[config.mk]
export PLATFORM = asap7
export DESIGN_NAME = ps2_host_tx
export DESIGN_NICKNAME = d
export VERILOG_FILES = /design/src/rtl/ps2_pkg.sv /design/src/rtl/ps2_line_filter.sv /design/src/rtl/ps2_host_tx.sv
export SDC_FILE = /design/constraint.sdc
export NUM_CORES = 1
export LEC_CHECK = 0
export BUFFER_PORTS_ARGS = -buffer_cell BUFx4_ASAP7_75t_R
export CORE_MARGIN = 1
export CORE_UTILIZATION = 30
export CORNER = WC
export CTS_CLUSTER_SIZE = 16
export DETAILED_ROUTE_END_ITERATION = 10
export GPL_ROUTABILITY_DRIVEN = 0
export GPL_TIMING_DRIVEN = 0
export PLACE_DENSITY = 0.46
export SLEW_MARGIN = 10
export SYNTH_ARGS = -nofsm -noshare
export SYNTH_HDL_FRONTEND = slang
export SYNTH_HIERARCHICAL = 1
export SYNTH_MINIMUM_KEEP_SIZE = 0
export SYNTH_SLANG_ARGS = --single-unit
[constraint.sdc]
# times in ps, capacitances in fF
create_clock -name clk -period 584 [get_ports clk]
set_input_delay 58.4 -clock clk [delete_from_list [all_inputs] [get_ports clk]]
set_output_delay 58.4 -clock clk [all_outputs]
set_load 3 [all_outputs]
[src/rtl/ps2_pkg.sv]
// Shared PS/2 definitions: transmitter states, frame geometry, counter width
// and the keyboard command bytes used by both directions of the link.
package ps2_pkg;

   typedef enum logic [2:0] {
      IDLE,
      INHIBIT,
      REQ,
      SHIFT,
      ACK,
      WAIT_IDLE
   } state_t;

   localparam int FRAME_BITS = 10;
   localparam int CNT_W      = 21;

   localparam logic [7:0] CMD_SET_LEDS = 8'hED;
   localparam logic [7:0] CMD_ECHO     = 8'hEE;
   localparam logic [7:0] CMD_RESET    = 8'hFF;
   localparam logic [7:0] RSP_ACK      = 8'hFA;

   // Data bits LSB first, then odd parity, then the stop bit.
   function automatic logic [FRAME_BITS-1:0] build_frame(input logic [7:0] b);
      return {1'b1, ~^b, b};
   endfunction

endpackage

[src/rtl/ps2_line_filter.sv]
// One PS/2 line: two-flop synchronizer, FILTER_LEN-sample debounce and a
// one-cycle pulse on each filtered 1->0 transition.
module ps2_line_filter #(
   parameter int FILTER_LEN = 8
) (
   input  logic clk,
   input  logic clrn,
   input  logic raw,
   output logic level,
   output logic fall
);

   localparam int FW = $clog2(FILTER_LEN + 1);

   logic          sync_p0;
   logic          sync_p1;
   logic [FW-1:0] cnt;

   // Idle PS/2 lines float high, so every stage resets to 1 to avoid a false edge.
   always_ff @(posedge clk or negedge clrn) begin
      if (!clrn) begin
         sync_p0 <= 1'b1;
         sync_p1 <= 1'b1;
         level   <= 1'b1;
         cnt     <= '0;
         fall    <= 1'b0;
      end else begin
         sync_p0 <= raw;
         sync_p1 <= sync_p0;
         fall    <= 1'b0;
         if (sync_p1 == level) begin
            cnt <= '0;
         end else if (cnt == FW'(FILTER_LEN - 1)) begin
            level <= sync_p1;
            cnt   <= '0;
            fall  <= level;
         end else begin
            cnt <= cnt + FW'(1);
         end
      end
   end

endmodule

[src/rtl/ps2_host_tx.sv]
// Host-to-device PS/2 sender: inhibits the clock, presents the start bit,
// shifts a 10-bit frame on device clock falls and checks the device ACK.
module ps2_host_tx
   import ps2_pkg::*;
#(
   parameter int CLK_HZ         = 100_000_000,
   parameter int INHIBIT_CYCLES = 10_000,
   parameter int SETUP_CYCLES   = 200,
   parameter int FILTER_LEN     = 8,
   parameter int TIMEOUT_CYCLES = 2_000_000
) (
   input  logic       clk,
   input  logic       clrn,
   input  logic [7:0] tx_data,
   input  logic       tx_valid,
   output logic       tx_ready,
   input  logic       ps2_clk_in,
   input  logic       ps2_data_in,
   output logic       ps2_clk_oe,
   output logic       ps2_data_oe,
   output logic       busy,
   output logic       done,
   output logic       err
);

   if (CLK_HZ <= 0 || INHIBIT_CYCLES < 1 || SETUP_CYCLES < 1 ||
       TIMEOUT_CYCLES < 1 || TIMEOUT_CYCLES >= 2**CNT_W) begin : g_cfg_check
      $error("ps2_host_tx: parameter out of range for %0d-bit counters", CNT_W);
   end

   state_t                state;
   logic [FRAME_BITS-1:0] frame;
   logic [3:0]            bit_idx;
   logic [CNT_W-1:0]      phase_cnt;
   logic [CNT_W-1:0]      tmo_cnt;
   logic                  ack_ok;
   logic                  clk_level;
   logic                  clk_fall;
   logic                  data_level;
   logic                  data_fall_unused;
   logic                  tmo_expired;

   ps2_line_filter #(.FILTER_LEN(FILTER_LEN)) u_clk_filter (
      .clk   (clk),
      .clrn  (clrn),
      .raw   (ps2_clk_in),
      .level (clk_level),
      .fall  (clk_fall)
   );

   // The data line's edge pulse has no role in the send direction.
   ps2_line_filter #(.FILTER_LEN(FILTER_LEN)) u_data_filter (
      .clk   (clk),
      .clrn  (clrn),
      .raw   (ps2_data_in),
      .level (data_level),
      .fall  (data_fall_unused)
   );

   assign tx_ready    = (state == IDLE);
   assign busy        = ~tx_ready;
   assign tmo_expired = (tmo_cnt >= CNT_W'(TIMEOUT_CYCLES - 1));

   always_ff @(posedge clk) begin
      if (tx_valid && state == IDLE) frame <= build_frame(tx_data);
   end

   always_ff @(posedge clk or negedge clrn) begin
      if (!clrn) begin
         state       <= IDLE;
         ps2_clk_oe  <= 1'b0;
         ps2_data_oe <= 1'b0;
         done        <= 1'b0;
         err         <= 1'b0;
         bit_idx     <= '0;
         phase_cnt   <= '0;
         tmo_cnt     <= '0;
         ack_ok      <= 1'b0;
      end else begin
         done <= 1'b0;
         err  <= 1'b0;
         if (state == SHIFT || state == ACK || state == WAIT_IDLE) tmo_cnt <= tmo_cnt + CNT_W'(1);
         case (state)
            IDLE: begin
               if (tx_valid) begin
                  state      <= INHIBIT;
                  ps2_clk_oe <= 1'b1;
                  phase_cnt  <= '0;
                  bit_idx    <= '0;
               end
            end
            INHIBIT: begin
               if (phase_cnt == CNT_W'(INHIBIT_CYCLES - 1)) begin
                  state       <= REQ;
                  ps2_data_oe <= 1'b1;
                  phase_cnt   <= '0;
               end else begin
                  phase_cnt <= phase_cnt + CNT_W'(1);
               end
            end
            REQ: begin
               if (phase_cnt == CNT_W'(SETUP_CYCLES - 1)) begin
                  state      <= SHIFT;
                  ps2_clk_oe <= 1'b0;
                  tmo_cnt    <= '0;
               end else begin
                  phase_cnt <= phase_cnt + CNT_W'(1);
               end
            end
            // A clock fall takes priority over a timeout landing in the same cycle.
            SHIFT: begin
               if (clk_fall) begin
                  ps2_data_oe <= ~frame[bit_idx];
                  if (bit_idx == 4'(FRAME_BITS - 1)) state <= ACK;
                  else bit_idx <= bit_idx + 4'd1;
               end else if (tmo_expired) begin
                  ps2_clk_oe  <= 1'b0;
                  ps2_data_oe <= 1'b0;
                  err         <= 1'b1;
                  state       <= IDLE;
               end
            end
            ACK: begin
               if (clk_fall) begin
                  ack_ok <= ~data_level;
                  state  <= WAIT_IDLE;
               end else if (tmo_expired) begin
                  ps2_clk_oe  <= 1'b0;
                  ps2_data_oe <= 1'b0;
                  err         <= 1'b1;
                  state       <= IDLE;
               end
            end
            WAIT_IDLE: begin
               if (clk_level && data_level) begin
                  done  <= ack_ok;
                  err   <= ~ack_ok;
                  state <= IDLE;
               end else if (tmo_expired) begin
                  ps2_clk_oe  <= 1'b0;
                  ps2_data_oe <= 1'b0;
                  err         <= 1'b1;
                  state       <= IDLE;
               end
            end
            default: begin
               state       <= IDLE;
               ps2_clk_oe  <= 1'b0;
               ps2_data_oe <= 1'b0;
            end
         endcase
      end
   end

endmodule

## Yosys cells after proc, flatten, opt, wreduce, memory -nomap -nowiden

Cells that the tools add are included.

- Muxes and demuxes: 46
- Eq/ne operators: 22
- Add/subtract/negate cells: 5
- $lt $le $gt $ge: 2
- Bitwise logic cells: 8
- Reduce and logical (&&, ||, !) cells: 18

Operator list:

| kind | count |
|---|---|
| $mux W21 | 6 |
| $pmux W21 S3 | 1 |
| $add A21 B1 Y21 const B | 2 |
| $mux W4 | 7 |
| $mux W3 | 8 |
| $eq A21 B14 Y1 const B | 1 |
| $eq A21 B8 Y1 const B | 1 |
| $ge A21 B21 Y1 const B | 1 |
| $mux W1 | 18 |
| $pmux W3 S6 | 1 |
| $ne A2 B2 Y1 const B | 8 |
| $add A4 B1 Y4 const B | 3 |
| $reduce_and A4 Y1 | 3 |
| $pmux W1 S5 | 2 |
| $eq A4 B3 Y1 const B | 2 |
| $not A1 Y1 | 8 |
| $pmux W4 S2 | 1 |
| $reduce_xnor A8 Y1 | 1 |
| $eq A3 B2 Y1 const B | 2 |
| $eq A3 B3 Y1 const B | 2 |
| $reduce_and A2 Y1 | 3 |
| $lt A4 B5 Y1 const B | 1 |
| $reduce_and A5 Y1 | 1 |
| $bmux W1 S4 | 1 |
| other kinds (13) | 17 |

- Logic and storage cells: 120
- Bits of input ports: 13
- Output and inout port bits: 6
- Register bits after elaboration: 78

## Logic depth before layout (Yosys ltp)

Gate-level depths: netlist of the first run.

- Depth in word-level cells: 6
- Depth in mapped cells: 9

## Cells and area by module

The synthesis of the first run kept the hierarchy.

Modules (own cells, without submodules):

| module | times used | cells an instance | area an instance (um2) | sequential area each (um2) |
|---|---|---|---|---|
| ps2_host_tx | 1 | 376 | 53.917 | 23.095 |
| ps2_line_filter | 2 | 26 | 4.724 | 3.033 |

## Least setup slack after synthesis of the first run

Ideal clock, no wire load.

- Path type: reg2reg
- From: register phase_cnt[0]
- To: register phase_cnt[17]
- Stages on the path, launching flop included: 10
- Path slack: 22.8 ps
- Required time: 550.7 ps
- Arrival time: 527.9 ps
- Library setup time: 33.3 ps
- Cells stage by stage: DFFASRHQNx1 -> OR4x1 -> BUFx2 -> OR4x1 -> OR5x1 -> OR3x1 -> BUFx6f -> OAI21x1 -> OA211x2 -> BUFx2

- Longest elaborated chain between the ends: 3

Ends and longest elaborated chain:

| what | RTL line | RTL |
|---|---|---|
| start: declaration | ps2_host_tx.sv:34 | `logic [CNT_W-1:0] phase_cnt;` |
| start signal: assignment | ps2_host_tx.sv:98 | `phase_cnt <= phase_cnt + CNT_W'(1);` |
| start signal: assignment | ps2_host_tx.sv:107 | `phase_cnt <= phase_cnt + CNT_W'(1);` |
| $add A21 B1 Y21, or another cell as far along | ps2_host_tx.sv:98, ps2_host_tx.sv:107 |  |
| $mux W21, or another cell as far along | ps2_host_tx.sv:102 | `if (phase_cnt == CNT_W'(SETUP_CYCLES - 1)) begin` |
| $pmux W21 S3 / $reduce_and A3 Y1 (equally long branches) | - |  |

Several ways; a longest one is shown, not always the timed one. The select of a mux whose other input is x is not followed.
A chain may end at the register's enable or synchronous reset.

## Worst setup path after layout of the first run

- From: register phase_cnt[3]
- To: register phase_cnt[17]

Same word-level chain as after synthesis.

==> results of run 1 <==
-- layer usage --
layer	track usage, %	vias up
M2	12.86	2432
M7	0	-
M6	0	0
M3	10.16	128
M1	-	1634
M4	1.854	24
M5	1.053	0
-- worst paths after layout --
| kind | slack (ps) | from | depth (start not counted) | endpoint |
|---|---|---|---|---|
| worst min-delay path | 8 | tx_data[3] | 2 | frame[3]$_DFFE_PP_ |
| worst max-delay path | 13 | phase_cnt[3]$_DFFE_PN0P_ | 9 | phase_cnt[17]$_DFFE_PN0P_ |
| worst max register to register | 13 | phase_cnt[3]$_DFFE_PN0P_ | 9 | phase_cnt[17]$_DFFE_PN0P_ |
| min in group asynchronous | 12 | clrn | 3 | tmo_cnt[2]$_DFF_PN0_ |
| max in group asynchronous | 506 | clrn | 3 | tmo_cnt[7]$_DFF_PN0_ |
| worst min register to register | 65 | u_data_filter/sync_p0$_DFF_PN1_ | 1 | u_data_filter/sync_p1$_DFF_PN1_ |
-- area by class of cell --
cell class	count	area, sq um
well taps	106	3.091
fillers	1014	132.1
inverters	32	1.400
clock inverters	4	0.3791
tie cells	69	3.018
multi-input cells	289	30.71
repair buffers	39	3.805
flip-flops and latches	78	28.78
plain buffers	23	1.837
clock buffers	12	1.239
-- registers in the layout, indices dropped and copies added (netlist names), 3 cells and up --
signal	cells
tmo_cnt	21
frame	9
u_data_filter/cnt	4
bit_idx	4
u_clk_filter/cnt	4
phase_cnt	21
state	3
-- worst register-to-register path: cells and delay by family (launching register included) --
family	cells	stage delay, ps
compound gates	2	60
buf+inv	3	100
flops	1	110
simple gates	4	272
-- timing repair --
item                                    CTS  global route
cloned                                    0             0
endpoints found under the hold margin     2            19
setup buffers                             2             9
pin swaps                                 0             1
endpoints found under the setup margin    3             6
resized for setup                         0             1
hold buffers                              4             4
-- through the flow --
step           setup slack (ps)  util (%)  instances  area (sq um)
2_1_floorplan             22.82         -        491         65.73
3_3_place_gp              3.275     34.24        615         70.65
3_5_place_dp              2.041     34.24        615         70.65
4_1_cts                  0.6570     35.24        637         72.71
5_1_grt                  0.3991     35.99        652         74.26
6_report                  13.15     35.99        652         74.26
-- power by group through the flow --
stage | logic, W | registers, W | clock network, W
detailed placement | 0.0000262 | 0.000104 | 0
CTS | 0.0000267 | 0.000101 | 0.0000792
global placement | 0.0000260 | 0.000103 | 0
global route | 0.0000296 | 0.000101 | 0.0000828
finish | 0.0000279 | 0.000101 | 0.0000768
floorplan | 0.0000205 | 0.000103 | 0
==> impl_results.md, run 1 <==
- Core area: 206.3 sq um
- Critical Path Max Stage Delay: approximately 110 ps
- DRC: 0
- Clk pwr share: 37.4%
- CP Max Fanout: 7
- Setup_tns: 0 ps
- Layout Nets: 554
- Vias per inst: about 6.5
- TritonCTS clock tree: done
- M3 routed WL: between 500 and 600 um
- Vias in the first global route: approximately 3900
- Clock Sink Count: between 70 and 80
- Static leakage: 855.9 nW
- Share of post-route cells with drive strength above 1: between 20 and 30%
- First-pass GRT wire length: between 1.5 and 2 mm
- Commonest non-fill, non-tap cells in the layout: DFFASRHQNx1, TIEHIx1, BUFx2
- RSZ-0062 raised after global routing: false
- Final setup viols: 0
- Final hold vios: 0
- Sequential Power Share: just under 50%
- Power Density: roughly 2800 nW/um^2
- Most common cell on crit path: OR4x1
- Critical path arrival: between 600 and 700 ps
- Largest net degree at the start of global routing: 70
- Starting DRT DRC Count: 104
- Status: completed
- DRT antenna net count: 0
- FMAX: between 1500 and 2000 MHz
- Ant. Diodes: 0
- Type of the worst min-delay path: in -> reg
- Mapped Area: about 63 sq um
- M4 wire len: 55 um
- Die width: 16.47 um
- Slowest CP cell: DFFASRHQNx1
- Hold_ws: 8.231 ps
- Initial Util: approximately 30%
- Slew Viols, Final: 0
- DRT Pass-1 Iters: 4
- Post-Route WL: 1.135 mm
- Synth warn: 34
- # H-tree levels: 3
- Switching share of power: between 30% and 40%
- Combinational Power Share: a little over an eighth
- Sw Pwr: about 0.000063 W
- I/O pin count: 19
- Slew @ Worst Pin: approximately 120 ps
- CTS Buffer Depth: 2
- Area growth syn-to-layout: 18.17%
- Slew headroom: ~62%
- Max layer used: M5
- Worst-skew pair later-pin latency: approximately 97 ps
- Min Tclk post-route: between 500 and 600 ps
- Avg WL per Cell: between 1.5 and 2 um
- Crit Path Category: reg -> reg
- Num CTS Buffers: 9
- GRT Util Overall: around 5.3%
- Worst Setup Start Kind: flip-flop
- Delay-heaviest family, CP: simple AND/OR/NAND/NOR gates
- Die ar.: 271.3 sq um
- Final HPWL DP: a little under 800 um
- Crit share post-route: between 90% and 100%
- Wl on M2: between 500 and 600 um
- Worst Path Buf+Inv: 3
- Clock skew: approximately 9 ps
- Crit path required time: 648 ps
- Synth Instances: roughly 430
- Syn Area/Cell: 0.1479 sq um
- Row count: 53
- Buffers on Ports: 18
- Root buf cell: BUFx4
- VDD IR max: roughly 1100 uV
- Crit-path cells: OR4x1 > BUFx3 > OR4x1 > OR5x1 > OR3x1 > BUFx6f > OAI21x1 > OA211x2 > BUFx2
- Total power: around 0.0002 W
- Die Span Y: between 15 and 20 um
- Max-cap violations: 0
- Internal: roughly 0.00014 W
- Vias post-DR: between 4000 and 5000
- Reg clk slew, reported paths: ~36 ps
- CP endpoint kind: flip-flop
- Total grt overflow: 0
No activity file was read; power rests on OpenSTA's default activity.
==> run 2, diff against run 1 <==
Settings changed: CORE_ASPECT_RATIO set to 2.
==> impl_results.md, run 2 (synthesis gave the netlist of run 1 again) <==
- Root buf cell: BUFx4
- Avg WL per Cell: 1.808 um (+3.9%)
- Core area: 206.7 sq um (+0.17%)
- Critical path arrival: 634 ps (about the same)
- CTS Buffer Depth: 2 (unchanged)
- Final Non-Filler Cells: 694 (+6.4%)
- Worst Setup Start Kind: flip-flop
- I/O pin count: 19 (unchanged)
- Power Density: 2828 nW/um^2 (+2.2%)
- Slew headroom: 61.24% (-1.2 points)
- First-pass GRT wire length: 2.004 mm (+8.1%)
- Static leakage: 854.9 nW (-0.12%)
- Share of post-route cells with drive strength above 1: 28.86% (-0.26 points)
- Die ar.: 274.8 sq um (+1.3%)
- Die width: 12.23 um (-26%)
- Placement Setup Slack: 1.578 ps (-0.4626 ps)
- Min Tclk post-route: 565.5 ps (-5.359 ps)
- Starting DRT DRC Count: 88 (-15%)
- Post-Route WL: 1.255 mm (+11%)
- Final core occ: 36.60% (+0.61 points)
- Vias in the first global route: 4096 (+5.7%)
- M4 wire len: 54 um (-1.8%)
- Clock Sink Count: 78 (unchanged)
- Die Span Y: 22.47 um (+36%)
- M3 routed WL: 752 um (+36%)
- Max layer used: M5
- Most common cell on crit path: AND5x1
- # H-tree levels: 3 (unchanged)
- Largest net degree at the start of global routing: 70 (unchanged)
- FMAX: 1768 MHz (+0.95%)
- Num CTS Buffers: 9 (unchanged)
- Slew Viols, Final: 0 (unchanged)
- Vias post-DR: 4160 (-1.4%)
- Total grt overflow: 0 (unchanged)
- Status: completed
- Final hold vios: 0 (unchanged)
- Worst-skew pair later-pin latency: 97 ps (about the same)
- VDD IR max: 771.1 uV (-31%)
- DRC: 0 (unchanged)
- Final HPWL DP: 913.4 um (+16%)
- DRT antenna net count: 0 (unchanged)
- Slowest CP cell: DFFASRHQNx1
- Final instance area: 75.64 sq um (+1.9%)
- CP Max Fanout: 10 (+3)
- Final setup viols: 0 (unchanged)
- Clock skew: 7.114 ps (-1.774 ps)
- Crit share post-route: 96.83% (-0.92 points)
- Slew @ Worst Pin: 124.0 ps (+3.725 ps)
- RSZ-0062 raised after global routing: false
- GRT Util Overall: 5.832% (+0.54 points)
- Critical Path Max Stage Delay: 115 ps (+5 ps)
- Buffers on Ports: 18 (unchanged)
- Layout Nets: 552 (-0.36%)
- Commonest non-fill, non-tap cells in the layout: DFFASRHQNx1, TIEHIx1, BUFx2
- Crit path required time: 653 ps (+5 ps)
- Wl on M2: 425 um (-16%)
- Crit Path Category: reg -> reg
- Setup_tns: 0 ps (unchanged)
- Vias per inst: 5.994 (-7.3%)
- Row count: 75 (+42%)
- DRT Pass-1 Iters: 4 (unchanged)
- Crit-path cells: AND4x1 > AND5x1 > AND5x1 > BUFx2 > OR4x1 > OAI21x1 > AOI21x1
- CP endpoint kind: flip-flop
- Placed Cells incl. Taps: 659 (+7.2%)
- Top Registers: phase_cnt: 21 flops, tmo_cnt: 21 flops, frame: 9 flops
- Max-cap violations: 0 (unchanged)
- Worst Path Buf+Inv: 1 (-2)
- Fin worst setup slack: 18.51 ps (+5.359 ps)
- Reg clk slew, reported paths: 33 ps (-2 ps)
- Ant. Diodes: 0 (unchanged)
- Initial Util: 30.41% (-0.052 points)
- DP Area: 71.94 sq um (+1.8%)
- Type of the worst min-delay path: in -> reg
- Area growth syn-to-layout: 20.37%
- TritonCTS clock tree: done
- Delay-heaviest family, CP: simple AND/OR/NAND/NOR gates
run 2: changes by cell type in the layout (fill, tap and decap cells not counted):
cell     previous run  this run
BUFx8               1         0
BUFx3               1         0
INVx4               2         0
BUFx16f             1         2
BUFx2              41        42
INVx5               2         0
BUFx12f             1         0
BUFx10              0         3
run 2: path summary, 6_finish.rpt:
kind	end	depth (start not counted)	slack, ps	startpoint
setup reg to reg	phase_cnt[5]$_DFFE_PN0P_	7	19	phase_cnt[4]$_DFFE_PN0P_
hold / removal	frame[0]$_DFFE_PP_	2	11	tx_data[0]
min in group asynchronous	phase_cnt[6]$_DFFE_PN0P_	3	12	clrn
max in group asynchronous	u_data_filter/level$_DFFE_PN1P_	4	473	clrn
hold reg to reg	u_clk_filter/sync_p1$_DFF_PN1_	1	70	u_clk_filter/sync_p0$_DFF_PN1_
setup / recovery	phase_cnt[5]$_DFFE_PN0P_	7	19	phase_cnt[4]$_DFFE_PN0P_
run 2: what timing repair did:
item / 4_1_cts / 5_1_grt
setup endpoints to repair: 3 / 5
gates cloned: 0 / 0
setup buffers: 4 / 2
hold buffers: 4 / 7
gates resized for setup: 0 / 0
hold endpoints to repair: 2 / 15
pin swaps: 0 / 1
run 2: metrics by stage:
| stage | total power (W) | hold WS, ps |
|---|---|---|
| 2_1_floorplan | 0.0001234 | 15.56 |
| 3_3_place_gp | 0.0001295 | 70.37 |
| 3_5_place_dp | 0.0001299 | 72.49 |
| 4_1_cts | 0.0002146 | 0.4847 |
| 5_1_grt | 0.0002227 | 0.1734 |
| 6_report | 0.0002139 | 10.79 |
run 2: final cells by class:
| type | count | area [sq um] |
|---|---|---|
| fill | 1028 | 131.0 |
| multi-input combinational | 289 | 30.71 |
| sequential | 78 | 28.78 |
| tap | 150 | 4.374 |
| timing repair buffer | 37 | 3.718 |
| tie | 69 | 3.018 |
| clock buffer | 16 | 1.823 |
| buffer | 23 | 1.823 |
| inverter | 32 | 1.400 |
run 2: where the power goes:
group	internal, W	total [W]	switching (W)
registers	0.0000940	0.000101	0.00000674
clock network	0.0000435	0.0000848	0.0000413
logic	0.0000156	0.0000281	0.0000118
total	0.000153	0.000214	0.0000598
run 2: per-layer routing:
metal  vias to the layer above  GRT usage [%]
M3                          99          13.97
M2                        2415          10.11
M7                           -              0
M5                           0          1.925
M1                        1630              -
M6                           0              0
M4                          16          1.923
